**src/rtl/turn_signal_sequencer.sv**
```systemverilog
// turn_signal_sequencer
//   Drives the six tail lamps of the TurnSignal design: a 3-step sweep for
//   left/right turns and an all-on/all-off hazard flash. A free-running
//   prescaler divides clock_in into a one-cycle step_tick enable; the lamp FSM
//   only advances on that enable, so no derived clock exists.
//
// Optional build macro TICK_EXT_EN:
//   defined   -> adds port tick_in, drops the prescaler; step_tick = tick_in & reset_n
//   undefined -> internal prescaler of TICK_DIV cycles (default build)
//
// Ports
//   clock_in     in   1  board clock, all logic on posedge
//   reset_n      in   1  synchronous active-low reset
//   left_req     in   1  left-turn switch level (synchronised)
//   right_req    in   1  right-turn switch level (synchronised)
//   hazard_req   in   1  hazard switch level (synchronised)
//   tick_in      in   1  external step enable (TICK_EXT_EN builds only)
//   left_lamps   out  3  left lamps, bit0 innermost, registered
//   right_lamps  out  3  right lamps, bit0 innermost, registered
//   step_tick    out  1  one-cycle pulse when the FSM may advance
//
// State  | meaning
// -------+------------------------------------------------
// IDLE   | all lamps off, waiting for a request
// L1..L3 | left sweep, 1/2/3 lamps lit
// R1..R3 | right sweep, 1/2/3 lamps lit
// HON    | hazard flash, all six lamps lit
// HOFF   | hazard flash, all lamps off
module turn_signal_sequencer #(
  parameter int unsigned TICK_DIV = 12_500_000,
  parameter int unsigned CNT_W    = 32
) (
  input  logic       clock_in,
  input  logic       reset_n,
  input  logic       left_req,
  input  logic       right_req,
  input  logic       hazard_req,
`ifdef TICK_EXT_EN
  input  logic       tick_in,
`endif
  output logic [2:0] left_lamps,
  output logic [2:0] right_lamps,
  output logic       step_tick
);

  typedef enum logic [3:0] {
    S_IDLE, S_L1, S_L2, S_L3, S_R1, S_R2, S_R3, S_HON, S_HOFF
  } state_e;

  typedef enum logic [1:0] {
    REQ_NONE, REQ_LEFT, REQ_RIGHT, REQ_HAZ
  } req_e;

  state_e state;
  state_e state_nxt;
  req_e   eff_req;

`ifdef TICK_EXT_EN
  assign step_tick = tick_in & reset_n;
`else
  localparam logic [CNT_W-1:0] CNT_LAST = CNT_W'(TICK_DIV - 1);

  logic [CNT_W-1:0] count;

  always_ff @(posedge clock_in) begin
    if (!reset_n) begin
      count <= '0;
    end else if (count == CNT_LAST) begin
      count <= '0;
    end else begin
      count <= count + CNT_W'(1);
    end
  end

  // Gated with reset_n so the tick can never fire in a reset cycle.
  assign step_tick = reset_n & (count == CNT_LAST);
`endif

  function automatic logic [2:0] left_pattern(input state_e s);
    case (s)
      S_L1:       left_pattern = 3'b001;
      S_L2:       left_pattern = 3'b011;
      S_L3, S_HON: left_pattern = 3'b111;
      default:    left_pattern = 3'b000;
    endcase
  endfunction

  function automatic logic [2:0] right_pattern(input state_e s);
    case (s)
      S_R1:       right_pattern = 3'b001;
      S_R2:       right_pattern = 3'b011;
      S_R3, S_HON: right_pattern = 3'b111;
      default:    right_pattern = 3'b000;
    endcase
  endfunction

  // Both turn switches at once are treated as a hazard request.
  always_comb begin
    eff_req = REQ_NONE;
    if (hazard_req || (left_req && right_req)) begin
      eff_req = REQ_HAZ;
    end else if (left_req) begin
      eff_req = REQ_LEFT;
    end else if (right_req) begin
      eff_req = REQ_RIGHT;
    end
  end

  // Any change of direction from a sweep goes through IDLE first, which
  // guarantees one all-off step between unrelated patterns.
  always_comb begin
    state_nxt = S_IDLE;
    case (state)
      S_IDLE: begin
        case (eff_req)
          REQ_HAZ:   state_nxt = S_HON;
          REQ_LEFT:  state_nxt = S_L1;
          REQ_RIGHT: state_nxt = S_R1;
          default:   state_nxt = S_IDLE;
        endcase
      end
      S_L1:    state_nxt = (eff_req == REQ_LEFT)  ? S_L2 : S_IDLE;
      S_L2:    state_nxt = (eff_req == REQ_LEFT)  ? S_L3 : S_IDLE;
      S_L3:    state_nxt = S_IDLE;
      S_R1:    state_nxt = (eff_req == REQ_RIGHT) ? S_R2 : S_IDLE;
      S_R2:    state_nxt = (eff_req == REQ_RIGHT) ? S_R3 : S_IDLE;
      S_R3:    state_nxt = S_IDLE;
      S_HON:   state_nxt = S_HOFF;
      S_HOFF:  state_nxt = (eff_req == REQ_HAZ)   ? S_HON : S_IDLE;
      default: state_nxt = S_IDLE;
    endcase
  end

  always_ff @(posedge clock_in) begin
    if (!reset_n) begin
      state       <= S_IDLE;
      left_lamps  <= 3'b000;
      right_lamps <= 3'b000;
    end else if (step_tick) begin
      state       <= state_nxt;
      left_lamps  <= left_pattern(state_nxt);
      right_lamps <= right_pattern(state_nxt);
    end
  end

endmodule
```
**config.mk**
```make
export PLATFORM = ihp-sg13g2
export DESIGN_NAME = turn_signal_sequencer
export DESIGN_NICKNAME = d
export VERILOG_FILES = /design/src/rtl/turn_signal_sequencer.sv
export SDC_FILE = /design/constraint.sdc
export NUM_CORES = 1
export LEC_CHECK = 0
export BUFFER_PORTS_ARGS = -buffer_cell sg13g2_buf_1
export CORE_ASPECT_RATIO = 1.2
export CORE_UTILIZATION = 54
export CTS_CLUSTER_DIAMETER = 30
export DETAILED_ROUTE_END_ITERATION = 6
export HOLD_SLACK_MARGIN = 0.15
export PLACE_DENSITY = 0.77
export SYNTH_ARGS = -nofsm -noshare
export SYNTH_HDL_FRONTEND = slang
export SYNTH_SLANG_ARGS = --single-unit
```
**constraint.sdc**
```tcl
create_clock -name clock_in -period 1.48 [get_ports clock_in]
set_clock_uncertainty 0.2 [all_clocks]
set_input_delay 0.148 -clock clock_in [delete_from_list [all_inputs] [get_ports clock_in]]
set_output_delay 0.148 -clock clock_in [all_outputs]
set_load 0.01 [all_outputs]
```
==> out/qor.csv, run 1 <==
metric;value;unit
status;finished with violations;
failing checks;setup timing;
Pre-antenna DRT Iters;5;
worst rel slew slack;89.1;%
first-pass GRT wire length;11900;µm
Yosys reg bits;41;
Post-Route WL;8130;µm
Area contributors post-synth;dfrbpq_1 49%, nor2_1 7.1%, xor2_1 6.7%, nand4_1 5.6%, nand3_1 3.5%;
crit path time final;1.59;ns
depth of the most critical reg-to-reg path;7;
Final nets;369;
Metal3 global-route usage;9.53;%
Net Sw Frac;14.9;%
RSZ-0062 raised after global routing;true;
CP max stage cell;or4_1;
net switching power;0.311;mW
Pins Over Slew Limit;0;
xor/xnor cell area share of the yosys netlist;9.58;%
busiest layer in global routing;Metal2;
largest net degree at the start of global routing;9;
commonest non-fill, non-tap cell in the layout;buf_1;
gr usage total;7.06;%
hold path depth;2;
Core Footprint;7140;µm²
top-area cell type share of the netlist area;49.1;%
Fill cells;320;
Gate power share;3.9;%
Yosys warnings;1;
Pint;1.77;mW
Worst-Skew Late Latency;0.23;ns
Max H-tree Level;3;
crit start category;register;
HP Class;reg -> reg;
Metal2 Usage GRT;19.6;%
Synth Instances;244;
power density cells;389;nW/µm²
Netlist cell types;29;
DRC;0;
most frequent cells in the layout;54 x buf_1, 41 x tiehi, 37 x nor2_1;
Via Count;2155;
CTS Root Cell;buf_4;
largest family of logic cells by synthesized area;simple AND/OR/NAND/NOR gates;
Arr. time, crit path;1.49;ns
Max IR drop VDD;3.04;mV
post-route setup TNS;-3.44;ns
Starting Density;57.3;%
Placed Area;4680;µm²
Clk pwr share;23.9;%
Metal4 usage;0;%
mux share of post-synthesis cell area;0;%
CTS tree;done;
Yosys top cell by area;dfrbpq_1;
routability cong.;0.436;
GRT overflow;0;
post-route ant nets;0;
fin util;75.0;%
Setup CP Type;reg -> reg;
clk buf depth;2;
Final Hold Fails;0;
tap cells;0;
Layout Cells excl Fill;369;
WP data required;1.38;ns
die area;14900;µm²
Worst-path clk slew;0.05;ns
Chip Width;114;µm
critical path capture point type;register;
top-level port count;12;
post-DR wirelength/cell;22.0;µm
max-fanout violation count;0;
crit-path max FO;8;
Max Clock Freq;0.629;GHz
fraction of layout cells with a size suffix above 1;16.5;%
dpl cells;320;
Die H;130;µm
Tightest Pin Transition;0.273;ns
fin crit share;107;%
Syn Std Cell Area;4090;µm²
vias per inst;5.84;
sequential power share;72.2;%
CTS Sinks;41;
Worst Setup Slack, final;-0.110;ns
complex-gate fraction of the synthesized area;5.46;%
Core Rows;24;
cells along the critical path;nor4_2 > nand3b_1 > buf_1 > or4_1 > nand2_2 > buf_8 > a21oi_1;
initial antenna violation count;0;
synthesized area per cell;16.8;µm²
crit-path max cell delay;0.28;ns
Finish-stage setup viols;40;
ys flop type;dfrbpq_1;
Post-DP HPWL;4930;µm
number of global-route vias before repair;1988;
IO buf count;11;
Layout area overhead;30.9;%
leak pwr;140;nW
post-synthesis simple-gate area fraction;32.1;%
Ant. Diodes;0;
sequential area share after synthesis;49.1;%
number of buffers created by CTS;9;
number of max-cap violations;0;
Iter 0 DRT Violations;157;
Final Cell Area;5350;µm²
layer usage:
layer / wire length, µm / vias to the layer above
Metal4: 812 / 0
Metal2: 4540 / 918
Metal1: - / 1101
Metal5: 0 / -
Metal3: 2780 / 136
worst paths after layout:
check / slack (ns) / startpoint / endpoint
worst max register to register: -0.11 / count[7]$_SDFF_PP0_ / count[25]$_SDFF_PP0_
worst min-delay path: 0.16 / count[20]$_SDFF_PP0_ / count[20]$_SDFF_PP0_
worst min register to register: 0.16 / count[20]$_SDFF_PP0_ / count[20]$_SDFF_PP0_
worst max-delay path: -0.11 / count[7]$_SDFF_PP0_ / count[25]$_SDFF_PP0_
cell type report:
cell class                 instances  area, µm²  area share (%)
inverter                           8       43.5           0.813
timing repair buffer              78        782            14.6
sequential                        41       2030            38.0
multi-input combinational        185       2030            37.9
clock buffer                       9        131            2.44
tie                               41        298            5.56
clock inverter                     7       38.1           0.712
sequential cells by signal, summed over array words and instances, names as in the netlist:
signal	cells
right_lamps	3
left_lamps	3
count	32
state	3
critical path, delay by kind of cell (launching register included):
family	cells	cell delay, ns
compound gates	1	0.03
flops	1	0.21
simple gates	4	0.76
buf+inv	2	0.27
timing repair:
action / in CTS / in global routing
resized for setup: 18 / 24
pin swaps: 11 / 19
setup buffers: 14 / 12
endpoints found under the setup margin: 8 / 41
hold buffers: 10 / 0
hold endpoints to repair: 12 / 0
cell usage after synthesis, types with 3 or more instances:
master,n
a21o_1,3
a21oi_1,7
a21oi_2,3
and2_1,7
and4_1,5
buf_2,4
dfrbpq_1,41
inv_1,8
nand2_1,15
nand3_1,16
nand3b_1,3
nand4_1,21
nor2_1,40
nor2b_1,3
nor3_1,9
nor4_1,5
nor4_2,4
o21ai_1,7
or3_1,4
xnor2_1,8
xor2_1,19
through the flow:
| stage | power [mW] | hold WS (ns) | worst slack, ns |
|---|---|---|---|
| after CTS | 2.08 | 0.143 | -0.106 |
| after global placement | 1.58 | 0.0811 | 0.0119 |
| after global routing | 2.14 | 0.174 | -0.192 |
| after floorplan | 1.56 | 0.0354 | 0.0199 |
| final | 2.08 | 0.156 | -0.110 |
| after detailed placement | 1.58 | 0.0912 | -0.0135 |
cells by family (layout without fill, tap and decap cells):
logic type / count (synthesis) / count (layout)
other: 1 / 41
AO/OA/AOI/OAI: 21 / 21
buffers and inverters: 17 / 102
flip-flops: 41 / 41
AND/OR/NAND/NOR: 137 / 137
XOR/XNOR: 27 / 27
power groups by stage:
stage	combinational, mW	clock, mW	sequential, mW
detailed placement	0.0575	0	1.52
global route	0.0888	0.551	1.50
floorplan	0.0346	0	1.53
global placement	0.0560	0	1.52
CTS	0.0682	0.503	1.50
finish	0.0804	0.498	1.50
Power figures use the tool's default switching activity.
==> inputs of run 2 (changes only) <==
--- a/config.mk
+++ b/config.mk
@@ -10,8 +10,10 @@
 export CORE_UTILIZATION = 54
 export CTS_CLUSTER_DIAMETER = 30
 export DETAILED_ROUTE_END_ITERATION = 6
+export GPL_TIMING_DRIVEN = 0
 export HOLD_SLACK_MARGIN = 0.15
 export PLACE_DENSITY = 0.77
+export RECOVER_POWER = 100
 export SYNTH_ARGS = -nofsm -noshare
 export SYNTH_HDL_FRONTEND = slang
 export SYNTH_SLANG_ARGS = --single-unit
==> out/qor.csv, run 2 (synthesis results as in run 1) <==
metric;value;unit;change
Register Area;2050;µm²;+0.71%
largest net degree at the start of global routing;9;;unchanged
die area;14900;µm²;unchanged
Arr. time, crit path;1.56;ns;+0.07 ns
fin crit share;111;%;+3.7 points
post-DR wirelength/cell;21.8;µm;-1.0%
Ant. Diodes;0;;unchanged
routability cong.;0.436;;unchanged
number of max-cap violations;0;;unchanged
most frequent cells in the layout;49 x buf_1, 41 x tiehi, 28 x nor2_2;;
max FFs per register;32;;unchanged
Final nets;371;;+0.54%
number of buffers created by CTS;9;;unchanged
Pre-antenna DRT Iters;4;;-1
RSZ-0062 raised after global routing;true;;
Max H-tree Level;3;;unchanged
Max Clock Freq;0.608;GHz;-3.3%
HP Class;reg -> reg;;
area of the multi-input gates;2120;µm²;+4.4%
GRT overflow;0;;unchanged
Post-DP HPWL;4960;µm;+0.56%
Setup CP Type;reg -> reg;;
Fill cells;280;;-13%
Post-Route WL;8090;µm;-0.47%
Chip Width;114;µm;unchanged
leak pwr;133;nW;-5.5%
worst rel slew slack;89.5;%;+0.38 points
CTS Sinks;41;;unchanged
worst hold slack;0.162;ns;+0.00538 ns
commonest non-fill, non-tap cell in the layout;buf_1;;
Worst-Skew Late Latency;0.23;ns;about the same
gr usage total;7.34;%;+0.29 points
CP max stage cell;or4_1;;
Max IR drop VDD;4.61;mV;+52%
vias per inst;5.82;;-0.26%
Die H;130;µm;unchanged
pre-CTS setup slack;-0.387;ns;-0.373 ns
Worst Setup Slack, final;-0.164;ns;-0.0545 ns
Final Hold Fails;0;;unchanged
CTS tree;done;;
Starting Density;57.3;%;unchanged
clk buf depth;2;;unchanged
max-fanout violation count;0;;unchanged
Finish-stage setup viols;41;;+2.5%
number of global-route vias before repair;2102;;+5.7%
Core Rows;24;;unchanged
crit-path max FO;8;;unchanged
crit-path max cell delay;0.29;ns;about the same
cells along the critical path;and4_1 > buf_8 > nand4_1 > or4_1 > buf_8 > nand2_2 > buf_8 > buf_16 > nor2_2;;
crit start category;register;;
CTS Root Cell;buf_4;;
Reg with most FFs;count;;
Via Count;2161;;+0.28%
fin util;79.5;%;+4.6 points
cell mode on critical path;buf_8;;
fraction of layout cells with a size suffix above 1;27.8;%;+11 points
first-pass GRT wire length;12500;µm;+4.9%
post-route ant nets;0;;unchanged
Iter 0 DRT Violations;158;;+0.64%
top-level port count;12;;unchanged
IO buf count;11;;unchanged
Final Power;2.12;mW;+1.6%
Tightest Pin Transition;0.264;ns;-0.00952 ns
status;finished with violations;;
Worst-path clk slew;0.05;ns;about the same
crit path time final;1.64;ns;+0.0545 ns
Pins Over Slew Limit;0;;unchanged
failing checks;setup timing;;
power density cells;373;nW/µm²;-4.3%
Core Footprint;7140;µm²;unchanged
critical path capture point type;register;;
WP data required;1.40;ns;+0.02 ns
Layout area overhead;38.9;%;
DRC;0;;unchanged
initial antenna violation count;0;;unchanged
tap cells;0;;unchanged
-- run 2: path summary, 6_finish.rpt --
kind                                            from              endpoint  slack (ns)  cells after the start
worst min-delay path            count[27]$_SDFF_PP0_  count[27]$_SDFF_PP0_        0.16                      2
worst max register to register   count[0]$_SDFF_PP0_  count[23]$_SDFF_PP0_       -0.16                      9
worst min register to register  count[27]$_SDFF_PP0_  count[27]$_SDFF_PP0_        0.16                      2
worst max-delay path             count[0]$_SDFF_PP0_  count[23]$_SDFF_PP0_       -0.16                      9
-- run 2: routing by layer --
metal | share of wire (%) | up-vias | wire length (µm) | GRT usage, %
Metal5 | 0 | - | 0 | 0
Metal3 | 39 | 95 | 3140 | 10.6
Metal4 | 5.2 | 0 | 423 | 0.0907
Metal1 | - | 1098 | - | -
Metal2 | 56 | 968 | 4530 | 19.4
-- run 2: area by class of cell --
class / instances / area share [%]
plain buffers: 6 / 1.95
clock buffers: 9 / 2.30
clock inverters: 7 / 0.671
inverters: 8 / 0.767
multi-input cells: 185 / 37.3
flip-flops and latches: 41 / 36.0
tie cells: 41 / 5.24
repair buffers: 74 / 15.7
-- run 2: power by group --
part | switching [mW] | total (mW) | internal, mW
Combinational | 0.0540 | 0.102 | 0.0480
Sequential | 0.00218 | 1.51 | 1.51
Clock | 0.269 | 0.507 | 0.238
-- run 2: worst max-delay path, delay by kind of cell (launching register included) --
kind,cells,cell delay [ns]
simple gates,5,0.76
buf+inv,4,0.37
flops,1,0.20
-- run 2: through the flow --
stage	instance area (µm²)	TNS [ns]	cells
after detailed placement	4520	-10.33	303
after global routing	5680	-9.86	371
final	5680	-5.47	371
after global placement	4460	-2.91	295
after CTS	5410	-2.56	360
after floorplan	4380	0	284
-- run 2: timing repair --
action	CTS	global route
hold buffers	10	0
endpoints found under the setup margin	40	41
pin swaps	42	21
endpoints found under the hold margin	15	0
setup buffers	34	16
gates resized for setup	73	26
==> inputs of run 3 (changes only) <==
--- a/config.mk
+++ b/config.mk
@@ -6,7 +6,7 @@
 export NUM_CORES = 1
 export LEC_CHECK = 0
 export BUFFER_PORTS_ARGS = -buffer_cell sg13g2_buf_1
-export CORE_ASPECT_RATIO = 1.2
+export CORE_ASPECT_RATIO = 1.1
 export CORE_UTILIZATION = 54
 export CTS_CLUSTER_DIAMETER = 30
 export DETAILED_ROUTE_END_ITERATION = 6
==> out/qor.csv, run 3 (synthesis results as in run 1) <==
metric;value;unit;change
Fill cells;268;;-4.3%
Core Footprint;7180;µm²;+0.51%
R2R setup slack;-0.13;ns;+0.03 ns
CP max stage cell;dfrbpq_2;;
number of buffers created by CTS;9;;unchanged
crit-path max cell delay;0.20;ns;-0.09 ns
leak pwr;136;nW;+2.5%
clk buf depth;2;;unchanged
routability cong.;0.436;;unchanged
Worst-path clk slew;0.05;ns;about the same
crit-path max FO;3;;-5
first-pass GRT wire length;12300;µm;-1.6%
Layout area overhead;39.8;%;
max-fanout violation count;0;;unchanged
Worst-Skew Late Latency;0.23;ns;about the same
post-route ant nets;0;;unchanged
cell mode on critical path;nor4_2;;
reg2reg end;count[25]$_SDFF_PP0_;;
IO buf count;11;;unchanged
Final Hold Fails;0;;unchanged
FF-to-FF Start;count[0]$_SDFF_PP0_;;
HP Class;reg -> reg;;
pre-CTS setup slack;-0.419;ns;-0.0329 ns
commonest non-fill, non-tap cell in the layout;buf_1;;
WP data required;1.13;ns;-0.27 ns
Reg with most FFs;count;;
most frequent cells in the layout;46 x buf_1, 41 x tiehi, 30 x nor2_2;;
top-level port count;12;;unchanged
Arr. time, crit path;1.29;ns;-0.27 ns
DRT Metal2 WL;4520;µm;about the same
vias per inst;5.66;;-2.8%
Chip Width;118;µm;+3.1%
Setup CP Type;reg -> out;;
Iter 0 DRT Violations;150;;-5.1%
DRC;0;;unchanged
critical path capture point type;output port;;
Pre-antenna DRT Iters;4;;unchanged
gr usage total;7.38;%;+0.038 points
Routed Metal4 length;278;µm;-34%
Pins Over Slew Limit;0;;unchanged
fraction of layout cells with a size suffix above 1;27.5;%;-0.27 points
Tightest Pin Transition;0.268;ns;+0.00464 ns
worst rel slew slack;89.3;%;-0.19 points
Max Clock Freq;0.612;GHz;+0.63%
hold path depth;2;;unchanged
CTS tree;done;;
CTS Root Cell;buf_4;;
Core Rows;23;;-4.2%
status;finished with violations;;
crit path buf inv count;2;;-2
RSZ-0062 raised after global routing;true;;
initial antenna violation count;0;;unchanged
Finish-stage setup viols;39;;-4.9%
die area;14900;µm²;-0.12%
Starting Density;57.0;%;-0.29 points
number of global-route vias before repair;2080;;-1.0%
crit start category;register;;
Endpoint, Worst Hold;count[14]$_SDFF_PP0_;;
Worst Setup Slack, final;-0.154;ns;+0.0103 ns
Max IR drop VDD;3.24;mV;-30%
Final nets;371;;unchanged
CTS Sinks;41;;unchanged
Die H;126;µm;-3.1%
power density cells;370;nW/µm²;-0.62%
post-DR wirelength/cell;21.1;µm;-3.3%
Post-DP HPWL;4760;µm;-4.0%
Ant. Diodes;0;;unchanged
fin crit share;110;%;-0.70 points
max FFs per register;32;;unchanged
Final Power;2.12;mW;about the same
largest net degree at the start of global routing;9;;unchanged
Post-Route WL;7830;µm;-3.3%
cells along the critical path;nor4_2 > nand4_1 > nor4_2 > buf_4 > and2_1 > buf_2;;
largest delay contributor family on the critical path;simple AND/OR/NAND/NOR gates;;
GRT overflow;0;;unchanged
Metal3 WL post-DR;3020;µm;-3.7%
tap cells;0;;unchanged
depth of the most critical reg-to-reg path;9;;unchanged
Max H-tree Level;3;;unchanged
beginning of the worst hold path;count[14]$_SDFF_PP0_;;
number of max-cap violations;0;;unchanged
crit path time final;1.63;ns;-0.0103 ns
Via Count;2101;;-2.8%
failing checks;setup timing;;
[run 3: how the worst max path moves through the flow]
stage	from	end	slack (ns)	cells past startpoint
2_1_floorplan	count[0]$_SDFF_PP0_	count[28]$_SDFF_PP0_	0.02	7
3_3_place_gp	count[0]$_SDFF_PP0_	state[3]$_SDFFE_PN0P_	-0.12	6
3_5_place_dp	count[0]$_SDFF_PP0_	count[7]$_SDFF_PP0_	-0.42	10
4_1_cts	count[13]$_SDFF_PP0_	step_tick	-0.12	6
5_1_grt	count[6]$_SDFF_PP0_	step_tick	-0.27	6
6_report	count[28]$_SDFF_PP0_	step_tick	-0.15	6
[run 3: area by class of cell]
type	count	area [µm²]	area share, %
tie cells	41	298	5.20
plain buffers	6	111	1.94
inverters	8	43.5	0.761
repair buffers	74	927	16.2
clock buffers	9	131	2.28
flip-flops and latches	41	2040	35.7
multi-input cells	185	2130	37.2
clock inverters	7	38.1	0.666
[run 3: report_power, final]
part           switching [mW]  internal (mW)
sequential            0.00328           1.51
combinational          0.0541         0.0528
clock                   0.264          0.238
[run 3: tightest hold or removal path, cell delays in order, from the launching register on]
cell and delay, ns:
dfrbpq_2 0.21, xnor2_1 0.10, nor2_2 0.03
[run 3: metrics by stage]
stage / utilization, % / TNS [ns] / instance area [µm²] / cells / hold slack [ns]
global placement: 62.1 / -2.80 / 4460 / 295 / 0.0797
finish: 79.7 / -3.63 / 5720 / 371 / 0.168
detailed placement: 62.9 / -10.98 / 4520 / 303 / 0.0817
global route: 79.7 / -7.07 / 5720 / 371 / 0.183
floorplan: - / 0 / 4380 / 284 / 0.0354
CTS: 75.7 / -2.52 / 5430 / 361 / 0.163
[run 3: routing by layer]
layer	global-route usage (%)	share of wire (%)	up-vias
Metal3	10.2	39	62
Metal4	0.354	3.6	0
Metal5	0	0	-
Metal2	20.4	58	936
Metal1	-	-	1103
[run 3: timing repair]
| item | in CTS | in global routing |
|---|---|---|
| pin swaps | 46 | 18 |
| resized for setup | 70 | 31 |
| endpoints found under the setup margin | 40 | 41 |
| hold endpoints to repair | 31 | 0 |
| hold buffers | 11 | 0 |
| setup buffers | 37 | 16 |
